### src/rtl/agen_pkg.sv
// Shared encodings and helpers for the address generation stage.
package agen_pkg;

    localparam int unsigned ADDR_W = 32;
    localparam int unsigned DATA_W = 64;
    localparam int unsigned SIZE_W = 3;
    localparam int unsigned STK_W  = 2;

    localparam logic [SIZE_W-1:0] SIZE_NONE = 3'd0;
    localparam logic [SIZE_W-1:0] SIZE_8    = 3'd1;
    localparam logic [SIZE_W-1:0] SIZE_16   = 3'd2;
    localparam logic [SIZE_W-1:0] SIZE_32   = 3'd3;
    localparam logic [SIZE_W-1:0] SIZE_48   = 3'd4;
    localparam logic [SIZE_W-1:0] SIZE_64   = 3'd5;

    localparam logic [STK_W-1:0] STACK_NONE = 2'b00;
    localparam logic [STK_W-1:0] STACK_PUSH = 2'b01;
    localparam logic [STK_W-1:0] STACK_POP  = 2'b10;

    // Bytes moved by a stack access (also the span used for limit checks).
    function automatic logic [3:0] stack_bytes(input logic [SIZE_W-1:0] size);
        case (size)
            SIZE_16: return 4'd2;
            SIZE_64: return 4'd8;
            default: return 4'd4;
        endcase
    endfunction

endpackage

### src/rtl/agen_ea_adder.sv
// Effective address: seg_base + base + (index << scale) + disp, modulo 2^32.
module agen_ea_adder
    import agen_pkg::*;
(
    input  logic [ADDR_W-1:0] seg_base,
    input  logic [ADDR_W-1:0] base,
    input  logic              base_valid,
    input  logic [ADDR_W-1:0] index,
    input  logic              index_valid,
    input  logic [1:0]        scale,
    input  logic [ADDR_W-1:0] disp,
    output logic [ADDR_W-1:0] ea_c
);

    logic [ADDR_W-1:0] base_term_c;
    logic [ADDR_W-1:0] index_term_c;

    always_comb begin
        base_term_c  = base_valid  ? base : '0;
        index_term_c = index_valid ? (index << scale) : '0;
        ea_c         = seg_base + base_term_c + index_term_c + disp;
    end

endmodule

### src/rtl/address_generation_top.sv
// Address generation stage: EA compute, shadow ESP tracking, hazard stall, one-deep output register.
// Optional segment limit fault checking is built when AGEN_SEG_LIMIT_EN is defined.
module address_generation_top
    import agen_pkg::*;
#(
    parameter int unsigned PASSW = 160
) (
    input  logic               clk,
    input  logic               reset,
    input  logic               flush,
    input  logic               d_valid,
    output logic               d_ready,
    input  logic [2:0]         d_size,
    input  logic [63:0]        d_op0,
    input  logic [63:0]        d_op1,
    input  logic               d_op0_is_address,
    input  logic               d_op1_is_address,
    input  logic [2:0]         d_base_reg,
    input  logic [2:0]         d_index_reg,
    input  logic               d_base_valid,
    input  logic               d_index_valid,
    input  logic [1:0]         d_scale,
    input  logic [31:0]        d_disp,
    input  logic [2:0]         d_seg_reg,
    input  logic [1:0]         d_stack_op,
    input  logic [PASSW-1:0]   d_sideband,
    output logic [2:0]         rf_rd0_reg,
    output logic [2:0]         rf_rd1_reg,
    input  logic [31:0]        rf_rd0_data,
    input  logic [31:0]        rf_rd1_data,
    input  logic [7:0]         rf_busy,
    output logic [2:0]         seg_rd_reg,
    input  logic [31:0]        seg_rd_base,
    input  logic [31:0]        seg_rd_limit,
    input  logic [31:0]        esp_commit,
    output logic               a_valid,
    input  logic               a_ready,
    output logic [2:0]         a_size,
    output logic [63:0]        a_op0,
    output logic [63:0]        a_op1,
    output logic               a_op0_is_address,
    output logic               a_op1_is_address,
    output logic [1:0]         a_stack_op,
    output logic [31:0]        a_stack_address,
    output logic [PASSW-1:0]   a_sideband,
    output logic               a_fault
);

    logic [ADDR_W-1:0] ea_c;
    logic [ADDR_W-1:0] shadow_esp;
    logic [ADDR_W-1:0] bytes_c;
    logic [ADDR_W-1:0] stack_addr_c;
    logic [ADDR_W-1:0] shadow_next_c;
    logic [DATA_W-1:0] op0_c;
    logic [DATA_W-1:0] op1_c;
    logic              stall_c;
    logic              accept_c;

    assign rf_rd0_reg = d_base_reg;
    assign rf_rd1_reg = d_index_reg;
    assign seg_rd_reg = d_seg_reg;

    agen_ea_adder u_ea_adder (
        .seg_base    (seg_rd_base),
        .base        (rf_rd0_data),
        .base_valid  (d_base_valid),
        .index       (rf_rd1_data),
        .index_valid (d_index_valid),
        .scale       (d_scale),
        .disp        (d_disp),
        .ea_c        (ea_c)
    );

    // Handshake and RAW hazard on base/index registers.
    always_comb begin
        stall_c  = (d_base_valid & rf_busy[d_base_reg]) | (d_index_valid & rf_busy[d_index_reg]);
        d_ready  = ~stall_c & (~a_valid | a_ready);
        accept_c = d_valid & d_ready;
    end

    // Operand muxing and shadow stack pointer arithmetic.
    always_comb begin
        op0_c         = d_op0_is_address ? {32'h0, ea_c} : d_op0;
        op1_c         = (d_op1_is_address & ~d_op0_is_address) ? {32'h0, ea_c} : d_op1;
        bytes_c       = ADDR_W'(stack_bytes(d_size));
        stack_addr_c  = shadow_esp;
        shadow_next_c = shadow_esp;
        case (d_stack_op)
            STACK_PUSH: begin
                stack_addr_c  = shadow_esp - bytes_c;
                shadow_next_c = shadow_esp - bytes_c;
            end
            STACK_POP: shadow_next_c = shadow_esp + bytes_c;
            default: ;
        endcase
    end

    // Output register; flush wins over a same-cycle accept.
    always_ff @(posedge clk or negedge reset) begin
        if (!reset) begin
            a_valid          <= 1'b0;
            a_size           <= '0;
            a_op0            <= '0;
            a_op1            <= '0;
            a_op0_is_address <= 1'b0;
            a_op1_is_address <= 1'b0;
            a_stack_op       <= '0;
            a_stack_address  <= '0;
            a_sideband       <= '0;
            shadow_esp       <= '0;
        end else if (flush) begin
            a_valid    <= 1'b0;
            shadow_esp <= esp_commit;
        end else if (accept_c) begin
            a_valid          <= 1'b1;
            a_size           <= d_size;
            a_op0            <= op0_c;
            a_op1            <= op1_c;
            a_op0_is_address <= d_op0_is_address;
            a_op1_is_address <= d_op1_is_address;
            a_stack_op       <= d_stack_op;
            a_stack_address  <= stack_addr_c;
            a_sideband       <= d_sideband;
            shadow_esp       <= shadow_next_c;
        end else if (a_ready) begin
            a_valid <= 1'b0;
        end
    end

`ifdef AGEN_SEG_LIMIT_EN
    logic [ADDR_W-1:0] seg_off_c;
    logic [ADDR_W:0]   seg_end_c;
    logic              fault_c;

    // Last byte touched, relative to the segment base, against the limit.
    always_comb begin
        seg_off_c = ea_c - seg_rd_base;
        seg_end_c = (ADDR_W+1)'(seg_off_c) + (ADDR_W+1)'(bytes_c) - (ADDR_W+1)'(1);
        fault_c   = (d_op0_is_address | d_op1_is_address) & (seg_end_c > (ADDR_W+1)'(seg_rd_limit));
    end

    always_ff @(posedge clk or negedge reset) begin
        if (!reset) begin
            a_fault <= 1'b0;
        end else if (!flush && accept_c) begin
            a_fault <= fault_c;
        end
    end
`else
    logic unused_limit;

    assign a_fault      = 1'b0;
    assign unused_limit = ^seg_rd_limit;
`endif

endmodule

### config.mk
export PLATFORM = ihp-sg13g2
export DESIGN_NAME = address_generation_top
export DESIGN_NICKNAME = d
export VERILOG_FILES = /design/src/rtl/agen_pkg.sv /design/src/rtl/agen_ea_adder.sv /design/src/rtl/address_generation_top.sv
export SDC_FILE = /design/constraint.sdc
export NUM_CORES = 1
export LEC_CHECK = 0
export ABC_AREA = 1
export BUFFER_PORTS_ARGS = -buffer_cell sg13g2_buf_2
export CELL_PAD_IN_SITES_DETAIL_PLACEMENT = 0
export CELL_PAD_IN_SITES_GLOBAL_PLACEMENT = 1
export CORE_ASPECT_RATIO = 0.7
export CORE_UTILIZATION = 40
export CTS_BUF_LIST = sg13g2_buf_8
export DETAILED_ROUTE_END_ITERATION = 10
export HOLD_SLACK_MARGIN = 0.05
export PLACE_DENSITY_LB_ADDON = 0.1
export SLEW_MARGIN = 20
export SYNTH_ARGS = -nofsm -noshare
export SYNTH_HDL_FRONTEND = slang
export SYNTH_HIERARCHICAL = 1
export SYNTH_SLANG_ARGS = --single-unit
### constraint.sdc
create_clock -name clk -period 4.7 [get_ports clk]
set_clock_uncertainty 0.1 [all_clocks]
set_input_delay 0.94 -clock clk [delete_from_list [all_inputs] [get_ports clk]]
set_output_delay 0.94 -clock clk [all_outputs]
set_load 0.005 [all_outputs]
==> Word-level counts from Yosys, hierarchy flattened <==
Cells that the tools add are included.
{ "op_classes": {"addsub": 5, "n_lt_le_gt_ge": 2, "eq_ne": 4, "shift": 1, "mux": 16, "bitwise": 11, "reduce_logical": 5} }
{ "op_table": {"columns": ["operator", "count"], "rows": [
  ["2-to-1 mux 32 bit", 5],
  ["2-to-1 mux 64 bit", 2],
  ["adder 32 bit", 3],
  ["case mux 32 bit (2 select lines)", 1],
  ["adder 32 x 4 -> 32 bit", 1],
  ["<< shifter 32 x 2 -> 32 bit", 1],
  ["subtractor 32 x 4 -> 32 bit", 1],
  ["< comparator 3 x 4 -> 1 bit (second input constant)", 2],
  ["case mux 4 bit (2 select lines)", 1],
  ["binary-select mux 1 bit (select 3 bit)", 2],
  ["nonzero test 3 bit", 2],
  ["AND 1 bit", 5],
  ["2-to-1 mux 1 bit", 5],
  ["inverter 1 bit", 4],
  ["AND reduction 2 bit", 2],
  ["== test 3 x 2 -> 1 bit (second input constant)", 1],
  ["== test 3 bit (second input constant)", 1],
  ["== test 2 x 1 -> 1 bit (second input constant)", 1],
  ["== test 2 bit (second input constant)", 1],
  ["bitwise OR 1 bit", 2],
  ["nonzero test 2 bit", 1]
]} }
{ "word_totals": {"register_bits": 360, "output_inout_bits": 339, "word_cells": 54} }

==> Logic depth before layout (Yosys ltp) <==
Gate-level depths: netlist of run 1.
{ "logic_depth": {"word_depth": 9, "mapped_depth": 47} }

==> Cells and area by module <==
Netlist of run 1, hierarchy kept.
{ "by_module_without_submodules": {"columns": ["mod", "instances", "cells_per_inst", "area_each_um2"], "rows": [
  ["address_generation_top", 1, 1686, 30227.7],
  ["agen_ea_adder", 1, 717, 6933.5]
]} }

==> Least setup slack after synthesis of run 1 <==
No wires, ideal clock.
{ "synth_path": {"kind": "in2reg", "startpoint": "input d_base_valid", "endpoint": "register a_op0[31]", "arrival_time_ns": 3.408, "required_ns": 4.472, "path_slack_ns": 1.064, "path_stages": 41, "path_cell_list": "buf_8 > buf_8 > nand2_2 > xor2_1 > xnor2_1 > xnor2_1 > nand2b_1 > and2_1 > nand3_1 > nand2_2 > nand2_2 > nand2_2 > nand3_1 > nand2_2 > nand2_2 > nand2_2 > nand2_2 > nand2_2 > [5 not listed] > nand2_2 > nand2_2 > nand2_2 > nand3_1 > nand2_2 > nand3_1 > nand2_2 > nand2_2 > nand2_2 > nand2_2 > nand2_2 > nand2_2 > nand2_2 > nand2_2 > nand2_2 > inv_1 > a21o_1 > o21ai_1"} }
{ "synth_rtl": {"columns": ["item", "line_no", "text"], "rows": [
  ["start: declaration", "address_generation_top.sv:20", "input logic d_base_valid,"],
  ["2-to-1 mux 32 bit", "agen_ea_adder.sv:19", "base_term_c = base_valid ? base : '0;"],
  ["adder 32 bit (3 in series)", "agen_ea_adder.sv:21", "ea_c = seg_base + base_term_c + index_term_c + disp;"],
  ["net ea_c[31]", "address_generation_top.sv:49", "logic [ADDR_W-1:0] ea_c;"],
  ["2-to-1 mux 64 bit", "address_generation_top.sv:83", "op0_c = d_op0_is_address ? {32'h0, ea_c} : d_op0;"],
  ["end signal: assignment", "address_generation_top.sv:117", "a_op0 <= op0_c;"],
  ["end: declaration", "address_generation_top.sv:39", "output logic [63:0] a_op0,"]
]} }
The timed path passes the listed nets, and every way through them passes these cells.
A chain may end at the register's enable or synchronous reset.

==> Worst setup path in the final report of run 1 <==
{ "layout_path": {"startpoint": "input d_index_valid", "endpoint": "register a_op1[31]"} }
{ "layout_rtl": {"columns": ["item", "line_no", "text"], "rows": [
  ["start: declaration", "address_generation_top.sv:21", "input logic d_index_valid,"],
  ["2-to-1 mux 32 bit", "agen_ea_adder.sv:20", "index_term_c = index_valid ? (index << scale) : '0;"],
  ["adder 32 bit (2 in series)", "agen_ea_adder.sv:21", null],
  ["net ea_c[31]", "address_generation_top.sv:49", null],
  ["2-to-1 mux 64 bit", "address_generation_top.sv:84", "op1_c = (d_op1_is_address & ~d_op0_is_address) ? {32'h0, ea_c} : d_op1;"],
  ["end signal: assignment", "address_generation_top.sv:118", "a_op1 <= op1_c;"],
  ["end: declaration", "address_generation_top.sv:40", "output logic [63:0] a_op1,"]
]} }
The timed path passes the listed nets, and every way through them passes these cells.

==> metrics.txt, run 1 <==
path depth of the worst reg2reg path=17; syn_area_per_cell=15.5 sq um; Clock power frac=17.8%; vias in the first global route=20300; final wirelength=117000 um; Yosys top cell area share=47.5%; Worst-Skew Late Latency=0.33 ns; Hold Crit Class=register to register; Layout area overhead=24.7%; Synth top cells by count=dfrbpq_1, nand2_1, o21ai_1; Max stage delay on crit path=0.16 ns; Setup Fix Bufs, Post-CTS=0; worst path required time=4.80 ns; Synth Cell Area=37200 sq um; maxcap violations=0; Worst Tran Pin Value=0.407 ns; gr usage total=12.6%; layout net count=3861; FF-to-FF End=a_stack_address[28]; WP data arrival=4.04 ns; RSZ-0062 raised after global routing=no; Clock Sink Count=360; Leak=3120 nW; DR vias=19800; max-slew violations=0; Seq/Total Area, Yosys=47.5%; Mapped Nets=2916; Critical Path Source Type=input port; Syn Inst Count=2403; Sw Pwr=0.00247 W; port buffer count=812; n_diodes=0; total iterations of the first detailed-routing run=5; Post-CTS Resized=0; most frequent CP cell=nand2_2; yosys synthesis warning count=4; max-fanout violation count=0; most frequent cell after synthesis=dfrbpq_1; Vias/cell=5.91; pre-CTS WS=0.351 ns; die width=399 um; power share of the sequential group=56.0%; Worst Setup SP=d_index_valid; CTS Buffer Depth=3; largest net degree at the start of global routing=9; switching share of power=25.4%; DRT antenna net count=0; Primary FF master, synth=dfrbpq_1; status=completed; Peak Freq=254 MHz; CTS tree=done; Tmin final=3.94 ns; CP max stage cell=nor2b_2; Critical Path End=a_op1[31]; Die ar.=116000 sq um; initial antenna violation count=1; RR Startpoint=shadow_esp[1]; Logic pwr share=26.2%; Peak VDD IR=2.91 mV; I/O pin count=852; Tcrit/Tclk final=83.8%; Die H=290 um; CTS Buf Count=55; Routed wire per std cell=34.8 um; worst setup path category=input port to register; global route overflow=0; initial DRC count=1193; final setup vio count=0; reg-to-reg slack, setup=1.67 ns; #FFs+latches synth=360; Final WS setup=0.760 ns; Max-slew headroom=83.8%; Core Box Area=92100 sq um; post-DP HPWL=99900 um; top cells by area, synth=dfrbpq_1, mux2_1, o21ai_1; CP max FO=8; Clock Pin Slew Worst Setup and Hold Paths=0.03 ns; num rows=67; internal power=0.00723 W; # H-tree levels=3; fraction of layout cells with a size suffix above 1=28.7%; Placer Congestion=0.562; area leader, netlist=dfrbpq_1; Final Hold Fails=0; Setup TNS Final=0 ns; hold buffer count at cts=0; post-synthesis cell type count=37; Initial Util=40.3%; pwr dens=209 nW/um^2; drt drc=0; first-pass GRT wire length=164000 um; tapcell count=0; Root Buffer=buf_8; Critical Path End Type=register
## layer usage
metal   up-vias  part of all wire (%)  track usage (%)  routed length, um
Metal1     9978                     -                -                  -
Metal2     9440                    54             31.3              63100
Metal3      398                    43             19.9              50000
Metal4        4                   2.8            0.286               3280
Metal5        -                 0.098           0.0382                114
## per-stage QoR
stage / area, sq um / cells / hold slack [ns] / power, W / util [%]
after detailed placement: 45000 / 3291 / 0.181 / 0.00801 / 48.8
after global placement: 45000 / 3291 / 0.178 / 0.00799 / 48.8
after global routing: 46400 / 3351 / 0.200 / 0.0101 / 50.3
after CTS: 46400 / 3351 / 0.191 / 0.00973 / 50.3
after floorplan: 37200 / 2403 / 0.174 / 0.00669 / -
final: 46400 / 3351 / 0.185 / 0.00970 / 50.3
## layout by cell type (no fill, tap or decap), types with 60 or more instances in the layout
cell / netlist / layout
a21oi_1: 134 / 134
nor2_1: 162 / 162
buf_2: 4 / 819
nand2_2: 60 / 60
xor2_1: 90 / 90
dfrbpq_1: 360 / 360
inv_1: 266 / 268
xnor2_1: 84 / 84
buf_1: 128 / 211
nand2_1: 353 / 353
nand3_1: 83 / 83
mux2_1: 177 / 177
o21ai_1: 301 / 301
## layout make-up
class	count	area [sq um]
Clock buffer	57	1340
Clock inverter	3	29.0
Fill cell	5476	45800
Inverter	270	1480
Multi-Input combinational cell	1630	16900
Sequential cell	360	17600
Tie cell	1	7.26
Timing Repair Buffer	1030	8960
## flip-flops by register name, indices dropped and copies added, names as in the netlist
name,count
a_size,3
a_op1_is_address,1
a_stack_op,2
shadow_esp,32
a_valid,1
a_stack_address,32
a_op0,64
a_sideband,160
a_op0_is_address,1
a_op1,64
## logic make-up after synthesis
| family | after synthesis | share of synthesized area, % |
|---|---|---|
| multiplexers | 178 | 8.70 |
| AO/OA/AOI/OAI | 517 | 13.3 |
| other | 1 | 0.0195 |
| buffers and inverters | 412 | 7.08 |
| flip-flops | 360 | 47.5 |
| AND/OR/NAND/NOR | 761 | 16.7 |
| XOR/XNOR | 174 | 6.80 |
## power groups by stage
stage               clock (W)  sequential (W)  combinational, W
floorplan                   0         0.00542           0.00127
global placement            0         0.00544           0.00254
detailed placement          0         0.00547           0.00254
CTS                   0.00173         0.00544           0.00256
global route          0.00185         0.00549           0.00279
finish                0.00172         0.00544           0.00255
## how the worst min path moves through the flow
stage,start,to,slack [ns],cells after the start
2_1_floorplan,shadow_esp[0],shadow_esp[0],0.17,2
3_3_place_gp,a_op0[2],a_op0[2],0.18,2
3_5_place_dp,a_op0[2],a_op0[2],0.18,2
4_1_cts,a_op0[30],a_op0[30],0.19,2
5_1_grt,a_op1[16],a_op1[16],0.20,2
6_report,a_op0[30],a_op0[30],0.18,2
## worst max-delay path, delay by kind of cell
family | cells | cell delay, ns
AND/OR/NAND/NOR | 37 | 2.32
AO/OA/AOI/OAI | 4 | 0.41
buffers and inverters | 4 | 0.38
No activity file was read; power rests on OpenSTA's default activity.
==> inputs of run 2 (changes only) <==
CORE_UTILIZATION = 36   (was 40)
clock period = 3.4 ns   (was 4.7 ns; I/O delays follow)
==> run 2 against run 1 <==
The flow now finishes with violations (negative setup slack). Largest power group unchanged. Highest routed layer is now Metal4. Via count rose by 4.7%. Critical path type unchanged. Critical endpoint is now a_op0[29]. Largest cell class unchanged. Cell count up 8.2%. Non-clock buffer count increased by 277.
==> metrics.txt, run 2 (synthesized netlist as in run 1, its figures left out) <==
GR Layer Usage Metal3=18.4%; global route overflow=0; routed wl Metal3=50900 um; Worst Tran Pin Value=0.477 ns; # H-tree levels=3; Worst-Skew Late Latency=0.33 ns; Critical Path Source Type=input port; Final WS setup=-0.0828 ns; routing usage on Metal4=0.0690%; Most Used Layer, Global Route=Metal2; Max-slew headroom=81.0%; final wirelength=121000 um; Root Buffer=buf_8; worst path required time=3.50 ns; Die ar.=127000 sq um; Hold Crit Class=register to register; RSZ-0062 raised after global routing=yes; layout net count=4138; RR Startpoint=shadow_esp[1]; routed wl Metal4=2390 um; DRT antenna net count=0; CTS tree=done; n_diodes=0; Tcrit/Tclk final=102%; CP max FO=2; hold buffer count at cts=0; WHS=0.188 ns; CP max stage cell=xor2_1; most frequent CP cell=nand2_2; commonest cells after routing, fill and taps aside=buf_2, buf_1, dfrbpq_1; pwr dens=283 nW/um^2; first-pass GRT wire length=173000 um; Util after Layout=48.0%; status=finished, violations left; Max stage delay on crit path=0.19 ns; max-slew violations=0; Tmin final=3.48 ns; path depth of the worst reg2reg path=18; Final Hold Fails=0; fraction of layout cells with a size suffix above 1=28.1%; FF-to-FF End=shadow_esp[29]; Largest register FFs=160; largest net degree at the start of global routing=9; violated checks=negative setup slack; num rows=70; overall power=0.0138 W; WP data arrival=3.58 ns; Die H=304 um; commonest non-fill, non-tap cell in the layout=buf_2; Initial Util=36.6%; delay-heaviest family, CP=simple AND/OR/NAND/NOR gates; Peak VDD IR=15.0 mV; Hold Path Depth=2; Metal2 WL=67800 um; Layout area overhead=31.1%; initial DRC count=1097; Peak Freq=287 MHz; vias in the first global route=21400; Critical Path End Type=register; crit path buf inv count=4; largest register by flop count=a_sideband; port buffer count=812; Leak=3540 nW; Clock Sink Count=360; DR vias=20700; max-fanout violation count=0; tapcell count=0; Routed wire per std cell=33.4 um; Core Box Area=101000 sq um; reg-to-reg slack, setup=0.76 ns; maxcap violations=0; post-DP HPWL=103000 um; final setup vio count=9; CTS Buf Count=55; Vias/cell=5.72; Placer Congestion=0.592; worst setup path category=input port to register; CTS Buffer Depth=3; Min-Delay Endpoint=a_stack_address[19]; GRT Metal2 Usage=30.5%; Fillers=6322; drt drc=0; Top Registers=a_sideband: 160 flops, a_op0: 64 flops, a_op1: 64 flops; gr usage total=12.0%; I/O pin count=852; total iterations of the first detailed-routing run=5; Clock Pin Slew Worst Setup and Hold Paths=0.03 ns; min-delay src=a_stack_address[19]; initial antenna violation count=0; die width=419 um
==> run 2: cell types whose count changed in the layout (fill, tap and decap cells not counted), moves of 6 or more <==
cell     previous run  this run
nor2_1            162       151
buf_2             819       825
nand2_2            60        66
nor2_2              3        14
inv_1             268       253
nand2_1           353       347
a21oi_2             3        11
a21oi_1           134       126
buf_8              57        65
buf_1             211       471
inv_2               2        14
==> run 2: through the flow <==
step	cell area (sq um)	setup WS (ns)	instances	TNS [ns]
2_1_floorplan	37200	0.0238	2403	0
3_3_place_gp	46800	-0.508	3530	-8.60
3_5_place_dp	46800	-0.531	3531	-11.63
4_1_cts	48500	-0.00114	3626	-0.00114
6_report	48700	-0.0828	3627	-0.468
5_1_grt	48700	-0.328	3627	-3.82
==> run 2: worst reg2reg max path, stage delays in order, from the launching register on <==
cell and delay, ns:
dfrbpq_1 0.19, inv_1 0.05, nand3_1 0.27, a21oi_2 0.16, nor2_2 0.06, nor3_2 0.16, nand4_1 0.21, nor3_2 0.12
nand4_1 0.31, nor3_2 0.24, nand2_2 0.13, nor2_2 0.14, nand2_2 0.09, nand2_1 0.05, nand2_2 0.06, nand2_1 0.05
nand2_2 0.05, nand2b_2 0.04, nand2_2 0.04
==> run 2: report_power, final <==
part	switching (W)	internal, W
sequential	0.000412	0.00712
clock	0.00115	0.00126
combinational	0.00200	0.00185
total	0.00356	0.0102
==> run 2: final cells by class <==
type                    instances  area (sq um)  area share (%)
multi-input cells            1630         17000            34.9
repair buffers               1307         11200            23.0
flip-flops and latches        360         17600            36.2
clock buffers                  58          1370            2.81
inverters                     270          1510            3.10
tie cells                       1          7.26          0.0149
clock inverters                 1          10.9          0.0223
==> run 2: worst max-delay path by stage <==
stage | startpoint | end | slack (ns) | cells past startpoint
2_1_floorplan | d_base_valid | a_op0[31] | 0.02 | 41
3_3_place_gp | d_base_valid | a_op0[29] | -0.51 | 42
3_5_place_dp | d_base_valid | a_op0[29] | -0.53 | 42
4_1_cts | d_scale[0] | a_op0[29] | -0.001 | 40
5_1_grt | d_scale[0] | a_op0[29] | -0.33 | 41
6_report | d_disp[3] | a_op0[29] | -0.08 | 40
==> run 2: repair_timing <==
action | CTS | global route
resized for setup | 21 | 36
pin swaps | 16 | 22
setup buffers | 36 | 15
endpoints found under the setup margin | 12 | 20
==> run 2: layer usage <==
layer   up-vias  part of all wire, %
Metal4        0                  2.0
Metal3      316                   42
Metal1    10500                    -
Metal5        -                    0
Metal2     9899                   56
==> inputs of run 3 (changes only) <==
CORE_UTILIZATION = 40   (was 36)
SLEW_MARGIN = default   (was 20)
clock period = 3.5 ns   (was 3.4 ns; I/O delays follow)
==> run 3 against run 2 <==
The flow now finishes without violations. Worst setup slack better by 0.12 ns. Worst hold slack worse by 0.0032 ns. Core utilization up 4.8 points. First-iteration DRC count up 2.1%.
==> metrics.txt, run 3 (synthesized netlist as in run 1, its figures left out) <==
final wirelength=119000 um; internal power=0.00991 W; die width=399 um; initial DRC count=1120; num rows=67; CP max FO=3; largest net degree at the start of global routing=9; maxcap violations=0; n_diodes=0; Initial Util=40.3%; worst setup path category=input port to register; Tcrit/Tclk final=98.8%; most frequent CP cell=nand2_2; Critical Path Source Type=input port; # H-tree levels=3; CTS Buf Count=54; vias in the first global route=21200; I/O pin count=852; Placer Congestion=0.563; global route overflow=0; DRT antenna net count=0; post-DP HPWL=102000 um; Worst Tran Pin Value=0.303 ns; RSZ-0062 raised after global routing=yes; Root Buffer=buf_8; Leak=3000 nW; max-slew violations=0; total iterations of the first detailed-routing run=5; power share of the sequential group=54.8%; Vias/cell=5.75; Worst-Skew Late Latency=0.33 ns; commonest non-fill, non-tap cell in the layout=buf_2; Die ar.=116000 sq um; final setup vio count=0; layout net count=4134; Core Box Area=92100 sq um; Peak Freq=289 MHz; Die H=290 um; largest register by flop count=a_sideband; crit path buf inv count=12; Final Hold Fails=0; Fillers=5414; Final WS setup=0.0406 ns; fraction of layout cells with a size suffix above 1=27.7%; Critical Path End Type=register; DR vias=20800; status=completed; Sw Pwr=0.00342 W; cell area after layout=48600 sq um; Top Registers=a_sideband: 160 flops, a_op0: 64 flops, a_op1: 64 flops; Routed wire per std cell=33.0 um; max-fanout violation count=0; Hold Crit Class=register to register; Layout area overhead=30.9%; Tmin final=3.46 ns; Clock Pin Slew Worst Setup and Hold Paths=0.03 ns; first-pass GRT wire length=169000 um; commonest cells after routing, fill and taps aside=buf_2, buf_1, dfrbpq_1; pre-CTS WS=-0.409 ns; Logic pwr share=28.0%; port buffer count=812; CTS Buffer Depth=3; min-delay src=a_op0[30]; Placed Area=46700 sq um; Largest register FFs=160; WP data arrival=3.55 ns; Max-slew headroom=87.9%; Max stage delay on crit path=0.17 ns; CP max stage cell=o21ai_1; delay-heaviest family, CP=simple AND/OR/NAND/NOR gates; gr usage total=12.9%; switching share of power=25.7%; RR Startpoint=shadow_esp[1]; pwr dens=274 nW/um^2; Clock power frac=17.2%; initial antenna violation count=0; Worst Setup SP=d_disp[2]; CTS tree=done; Peak VDD IR=5.01 mV; Clock Sink Count=360; worst path required time=3.59 ns; hold buffer count at cts=0; tapcell count=0; drt drc=0
run 3: changes by cell type in the layout (fill, tap and decap cells not counted), moves of 3 or more:
cell     change
a21oi_2      -6
buf_1        -8
nor2_1       +7
nor2_2       -7
a21oi_1      +6
inv_1        +3
run 3: worst paths after layout:
| check | end | slack (ns) | depth (start not counted) |
|---|---|---|---|
| max reg2reg | a_stack_address[28] | 0.83 | 16 |
| min | a_op0[30] | 0.19 | 2 |
| max in group asynchronous | a_sideband[95] | 1.71 | 5 |
| min reg2reg | a_op0[30] | 0.19 | 2 |
| min in group asynchronous | a_sideband[24] | 0.72 | 2 |
| max | a_op1[19] | 0.04 | 39 |
run 3: layout make-up:
class                      instances  area (sq um)  share of cell area [%]
clock buffer                      57          1340                    2.76
multi-input combinational       1630         16900                    34.8
timing repair buffer            1304         11200                    23.1
tie                                1          7.26                  0.0149
inverter                         270          1500                    3.09
sequential                       360         17600                    36.3
run 3: tightest hold or removal path, cell delays in order (launching register included):
cell and delay (ns):
dfrbpq_1 0.18, nand2_1 0.04, o21ai_1 0.04
run 3: layer usage:
| layer | routed length (um) | vias to the layer above | track usage (%) |
|---|---|---|---|
| Metal1 | - | 10500 | - |
| Metal2 | 65000 | 9902 | 31.9 |
| Metal3 | 51700 | 397 | 20.6 |
| Metal4 | 2760 | 2 | 0.0399 |
| Metal5 | 9 | - | 0 |
run 3: stage by stage:
stage / hold slack [ns] / utilization, % / cells / total power, W / TNS (ns)
floorplan: 0.174 / - / 2403 / 0.00899 / 0
global placement: 0.178 / 50.7 / 3511 / 0.0109 / -3.23
detailed placement: 0.181 / 50.7 / 3511 / 0.0110 / -4.00
CTS: 0.191 / 52.2 / 3569 / 0.0132 / 0
global route: 0.206 / 52.8 / 3622 / 0.0139 / -2.09
finish: 0.185 / 52.8 / 3622 / 0.0133 / 0
run 3: power groups by stage:
| stage | clock network [W] | logic (W) | registers [W] |
|---|---|---|---|
| finish | 0.00229 | 0.00374 | 0.00730 |
| global route | 0.00246 | 0.00410 | 0.00737 |
| CTS | 0.00230 | 0.00364 | 0.00730 |
| detailed placement | 0 | 0.00361 | 0.00735 |
| global placement | 0 | 0.00359 | 0.00731 |
| floorplan | 0 | 0.00171 | 0.00728 |
run 3: timing repair:
action | 4_1_cts | 5_1_grt
resized for setup | 1 | 32
endpoints found under the hold margin | 0 | 0
endpoints found under the setup margin | 1 | 14
pin swaps | 1 | 18
setup buffers | 1 | 53
